File: src/rtl/uart_pkg.sv
// Shared UART types and constants.
// Imported by the transmit-path blocks.
package uart_pkg;

  typedef logic [7:0] uart_byte_t;

  localparam int UART_TX_FIFO_DEPTH = 16;

  typedef struct packed {
    logic push;
    logic pop;
  } fifo_op_t;

  // A push needs room, a pop needs data;
  // both look only at registered flags.
  function automatic fifo_op_t fifo_op(
    input logic s_valid,
    input logic full,
    input logic m_ready,
    input logic empty
  );
    fifo_op_t op;
    op.push = s_valid && !full;
    op.pop  = m_ready && !empty;
    return op;
  endfunction

endpackage

File: src/rtl/uart_tx_fifo.sv
// Byte FIFO between producer and UART tx.
// First-word-fall-through, registered flags.
module uart_tx_fifo
  import uart_pkg::*;
#(
  parameter int DEPTH = UART_TX_FIFO_DEPTH,
  parameter int WIDTH = 8
) (
  input  logic                     clk_i,
  input  logic                     rst_i,
  input  logic                     flush_i,
  input  logic                     s_valid_i,
  input  logic [WIDTH-1:0]         s_data_i,
  output logic                     s_ready_o,
  output logic                     m_valid_o,
  output logic [WIDTH-1:0]         m_data_o,
  input  logic                     m_ready_i,
  output logic [$clog2(DEPTH):0]   count_o,
  output logic                     full_o,
  output logic                     empty_o
);

  localparam int AW = $clog2(DEPTH);
  localparam int CW = AW + 1;
  localparam logic [CW-1:0] FULL_CNT = CW'(DEPTH);

  logic [WIDTH-1:0] mem_q [DEPTH];

  logic [AW-1:0] wr_ptr_q, wr_ptr_d;
  logic [AW-1:0] rd_ptr_q, rd_ptr_d;
  logic [CW-1:0] cnt_q, cnt_d;
  logic          full_q, full_d;
  logic          empty_q, empty_d;

  fifo_op_t op;

  // Handshakes qualified by registered flags.
  always_comb begin
    op = fifo_op(s_valid_i, full_q,
                 m_ready_i, empty_q);
  end

  // Pointer/counter next state; flush wins.
  always_comb begin
    wr_ptr_d = wr_ptr_q;
    rd_ptr_d = rd_ptr_q;
    cnt_d    = cnt_q;
    if (op.push) begin
      wr_ptr_d = wr_ptr_q + AW'(1);
    end
    if (op.pop) begin
      rd_ptr_d = rd_ptr_q + AW'(1);
    end
    unique case ({op.push, op.pop})
      2'b10:   cnt_d = cnt_q + CW'(1);
      2'b01:   cnt_d = cnt_q - CW'(1);
      default: cnt_d = cnt_q;
    endcase
    if (flush_i) begin
      wr_ptr_d = '0;
      rd_ptr_d = '0;
      cnt_d    = '0;
    end
    full_d  = (cnt_d == FULL_CNT);
    empty_d = (cnt_d == '0);
  end

  // Control registers; reset beats flush.
  always_ff @(posedge clk_i) begin
    if (rst_i) begin
      wr_ptr_q <= '0;
      rd_ptr_q <= '0;
      cnt_q    <= '0;
      full_q   <= 1'b0;
      empty_q  <= 1'b1;
    end else begin
      wr_ptr_q <= wr_ptr_d;
      rd_ptr_q <= rd_ptr_d;
      cnt_q    <= cnt_d;
      full_q   <= full_d;
      empty_q  <= empty_d;
    end
  end

  // Storage is not reset; writes dropped
  // when the same edge clears the FIFO.
  always_ff @(posedge clk_i) begin
    if (op.push && !flush_i && !rst_i) begin
      mem_q[wr_ptr_q] <= s_data_i;
    end
  end

  assign s_ready_o = !full_q;
  assign m_valid_o = !empty_q;
  assign m_data_o  = mem_q[rd_ptr_q];
  assign count_o   = cnt_q;
  assign full_o    = full_q;
  assign empty_o   = empty_q;

endmodule
File: config.mk
export PLATFORM = ihp-sg13g2
export DESIGN_NAME = uart_tx_fifo
export DESIGN_NICKNAME = d
export VERILOG_FILES = /design/src/rtl/uart_pkg.sv /design/src/rtl/uart_tx_fifo.sv
export SDC_FILE = /design/constraint.sdc
export NUM_CORES = 1
export LEC_CHECK = 0
export ABC_AREA = 1
export BUFFER_PORTS_ARGS = -buffer_cell sg13g2_buf_2
export CAP_MARGIN = 20
export CORE_MARGIN = 20
export CORE_UTILIZATION = 40
export DETAILED_ROUTE_END_ITERATION = 16
export GPL_ROUTABILITY_DRIVEN = 0
export HOLD_SLACK_MARGIN = 0.1
export PLACE_DENSITY_LB_ADDON = 0.05
export SETUP_SLACK_MARGIN = 0.5
export SYNTH_ARGS = -nofsm -noshare
export SYNTH_HDL_FRONTEND = slang
export SYNTH_SLANG_ARGS = --single-unit
File: constraint.sdc
create_clock -name clk_i -period 1.5 [get_ports clk_i]
set_input_delay 0.45 -clock clk_i [delete_from_list [all_inputs] [get_ports clk_i]]
set_output_delay 0.45 -clock clk_i [all_outputs]
set_load 0.005 [all_outputs]
[Word-level counts from Yosys, hierarchy flattened]
Memories as Yosys holds them, arrays and structs flattened. A register that Yosys moved wholly into a read port is not among the register bits.
Index checks and enable logic that the tools add are counted.
W data, S select, Z words.
Storage, ports and cells
  bits of input ports: 13
  bits in registers: 15
  logic and storage cells: 29
  bits in writable memories: 128
  memories: 1
  output and inout port bits: 17
Operators by class
  equal/unequal tests: 3
  mux-type cells: 6
  reductions and logical operators: 10
  add/sub/neg operators: 4
Memory list
  mem_q: depth 16, bits a word 8, read ports 1, clocked after memory_dff 1, wr ports 1, RTL line uart_tx_fifo.sv:27  | logic [WIDTH-1:0] mem_q [DEPTH];
Operators with widths (number)
  $pmux W5 S2: 1
  $add A4 B1 Y4 const B: 2
  $mux W4: 2
  $add A5 B1 Y5 const B: 1
  $eq A5 B5 Y1 const B: 1
  $logic_not A5 Y1: 1
  $mux W5: 1
  $sub A5 B1 Y5 const B: 1
  $logic_and A1 B1 Y1: 4
  $logic_not A1 Y1: 4
  $eq A2 B1 Y1 const B: 1
  $eq A2 B2 Y1 const B: 1
  $mux W1: 2
  $reduce_or A2 Y1: 1

[Longest topological paths before layout]
  depth in word-level cells: 6
  depth in mapped cells: 13
  mapped depth without buffers: 13

[Worst setup path after synthesis]
OpenSTA, ideal clock, no wires.
  path type: in2reg
  from: in rst_i
  to: mem mem_q[0][0]
  arrival: 1.286 ns
  library setup time: 0.128 ns
  buffers on the path: 2
  setup slack: 0.086 ns
  stages on the path: 7
  path through: buf_8 > nor2_2 > inv_8 > nor4_2 > nand2_2 > buf_8 > o21ai_1
Between the ends
  word-level cells in the longest chain between the ends: 4
RTL lines
  start, declared: RTL line uart_tx_fifo.sv:10  | input logic rst_i,
  $logic_not A1 Y1: RTL line uart_tx_fifo.sv:88  | if (op.push && !flush_i && !rst_i) begin
  $logic_and A1 B1 Y1: RTL line uart_tx_fifo.sv:88
  $mux W1: RTL line uart_tx_fifo.sv:88
  $mux W1 (implied by the code): RTL line uart_tx_fifo.sv:89  | mem_q[wr_ptr_q] <= s_data_i;
  end, declared: RTL line uart_tx_fifo.sv:27
No other way between the ends.

==> impl_metrics.ini <==
[sta]
tightestPinTransition_ps = 259
worst_slack_ps = -295
grt_setup_unrepaired = true
finalMaxSlewViolations = 0
max_freq_ghz = 0.557
min_period_ps = 1790
slew_headroom_pct = 89.7
hold_viol = 0
hold_ws_ps = 276
post-route-period-util_pct = 120
skew_ps = 6.53
setup_violations = 8
drv_fanout = 1

[floorplan]
die_h_um = 222
die_area_um2 = 49200
nWellTaps = 0
core_um2 = 32200
start_util_pct = 41.0
row_count = 47
dieWidth_um = 222
io_pins = 30

[detailed_routing]
drtIter0Drc = 257
drcViolationCount = 0
vias = 6188
ant_nets = 0
wl_per_cell_um = 22.7
first_pass_iters = 4
wl_mm = 26.9
vias_per_cell = 5.23

[power]
leakagePower_nw = 994
ir_worst_vdd_mv = 9.25
power.density_nw_per_um2 = 582

[cts]
clock_sinks = 147
cts-root-buf = buf_8
clockBufferDepth = 3
numCtsBuffers = 49
cts_tree = built
htree_levels = 5
clkTransAtPathRegs_ps = 30
clock_latency_ps = 370

[finish]
multi_input_area_um2 = 5130
fill_cells = 1800
final_cell_mix = o21ai_1 (175), tiehi (147), dfrbpq_1 (137)
nets = 1185
final_common_cell = o21ai_1
drive_above_1_share_pct = 25.4
area_delta_synth_final_pct = 38.2
fin_util_pct = 56.7
seqCellArea_um2 = 7220
final_cells = 1183
diodes = 0

[critical_path]
cp_max_fo = 8
worstPathRequired_ps = 1050
startpoint_type = flip-flop
path_class = reg -> out
arrival_ps = 1340
critPathCaptureType = output pin

[placement]
post-dp-hpwl_mm = 19.8
dp_cells = 1080
io_buffer_count = 29

[synth]
synth_area_leader_cell = dfrbpq_1
ys_types = 28
synth_seq_cells = 147
syn_area_um2 = 13200
synth_area_leaders = dfrbpq_1 (54%), o21ai_1 (12%), nand2_1 (9.7%)
yosysTopAreaCellShare_pct = 54.5
avgSynthCellArea_um2 = 15.6
netlist_instances = 845
ys_warn_count = 1
seq_area_frac_synth_pct = 54.5

[worst_hold_path]
min-delay-path-class = in -> reg

[global_route]
grtUsageTotal_pct = 7.39
grt_max_degree = 17
antenna_found_initial = 0
grt_pass1_vias = 6379
grt.overflow.total = 0
grt_pass1_wl_mm = 41.1

[status]
violations = fanout limit, setup timing
outcome = finished, violations left

[flow_run]
cap_violations = 0
==> power by group <==
group	switching (mW)	total, mW	internal (mW)
Sequential	0.0544	5.53	5.48
Combinational	0.301	0.525	0.224
Clock	1.39	4.58	3.18
Total	1.75	10.6	8.89
==> cell families (layout without fill, tap and decap cells) <==
logic type      Yosys count  count (layout)  synth area share [%]
simple gates            332             332                  20.7
compound gates          227             227                  15.6
flops                   147             147                  54.5
buf+inv                 134             326                  8.74
xor+xnor                  4               4                 0.439
other cells               1             147                0.0549
==> metrics by stage <==
stage                     setup WS, ps  total power [mW]  instance area, um2  TNS (ps)
final                             -295              10.6               18300     -2220
after global routing              -417              11.0               18300     -3180
after CTS                         -352              10.7               17800     -2600
after detailed placement         -20.1              6.02               15200     -20.1
after global placement           -8.81              6.02               15200     -8.81
after floorplan                   92.8              5.87               14700         0
==> what timing repair did <==
action | in CTS | in global routing
hold buffers | 0 | 0
endpoints found under the setup margin | 152 | 158
pin swaps | 27 | 26
gates resized for setup | 123 | 64
setup buffers | 25 | 16
==> synthesized netlist by cell type <==
master,number
dlygate4sd2_1,4
nor2_2,6
a21oi_1,50
nand2b_1,25
buf_1,29
nand3_1,73
nand4_1,1
buf_4,4
nor2b_2,1
buf_8,14
inv_8,1
inv_2,8
buf_2,4
nor2_1,19
dfrbpq_1,147
nand2_2,15
nand2_1,176
inv_1,69
nor3_2,1
a22oi_1,2
nor4_2,2
inv_4,1
and2_1,4
tiehi,1
nor3_1,7
nor2b_1,2
o21ai_1,175
xnor2_1,4
==> path summary, 6_finish.rpt <==
check,start,to,slack [ps],cells past startpoint
max,flip-flop,m_data_o[3],-290,9
min,s_data_i[0],mem_q[9][0],280,3
max reg2reg,full_o,full_o,300,12
min reg2reg,mem_q[3][1],mem_q[3][1],280,2
==> flip-flops by register name, summed over array words and instances, names as in the netlist, named ones only <==
| register | count |
|---|---|
| wr_ptr_q | 4 |
| full_o | 1 |
| rd_ptr_q | 4 |
| count_o | 5 |
| mem_q | 128 |
| empty_o | 1 |
==> per-layer routing <==
layer | share of wire [%] | routed length, um | GRT usage, %
Metal2 | 54 | 14500 | 17.7
Metal3 | 44 | 11800 | 12.4
Metal4 | 1.9 | 504 | 0
Metal5 | 0 | 0 | 0
==> worst max-delay path: stages, from the launching register on <==
cell and delay (ps):
dfrbpq_2 200, buf_8 100, inv_16 40, buf_16 70, nand2_2 40, nand3_1 40, nand3_1 140, and2_1 120
a22oi_1 110, buf_2 120
==> final cells by class <==
cell class,count,share of cell area [%]
Clock buffer,49,8.23
Clock inverter,13,0.387
Inverter,79,2.95
Multi-Input combinational cell,563,28.1
Sequential cell,147,39.5
Tie cell,147,5.84
Timing Repair Buffer,185,15.0
Power figures use the tool's default switching activity.
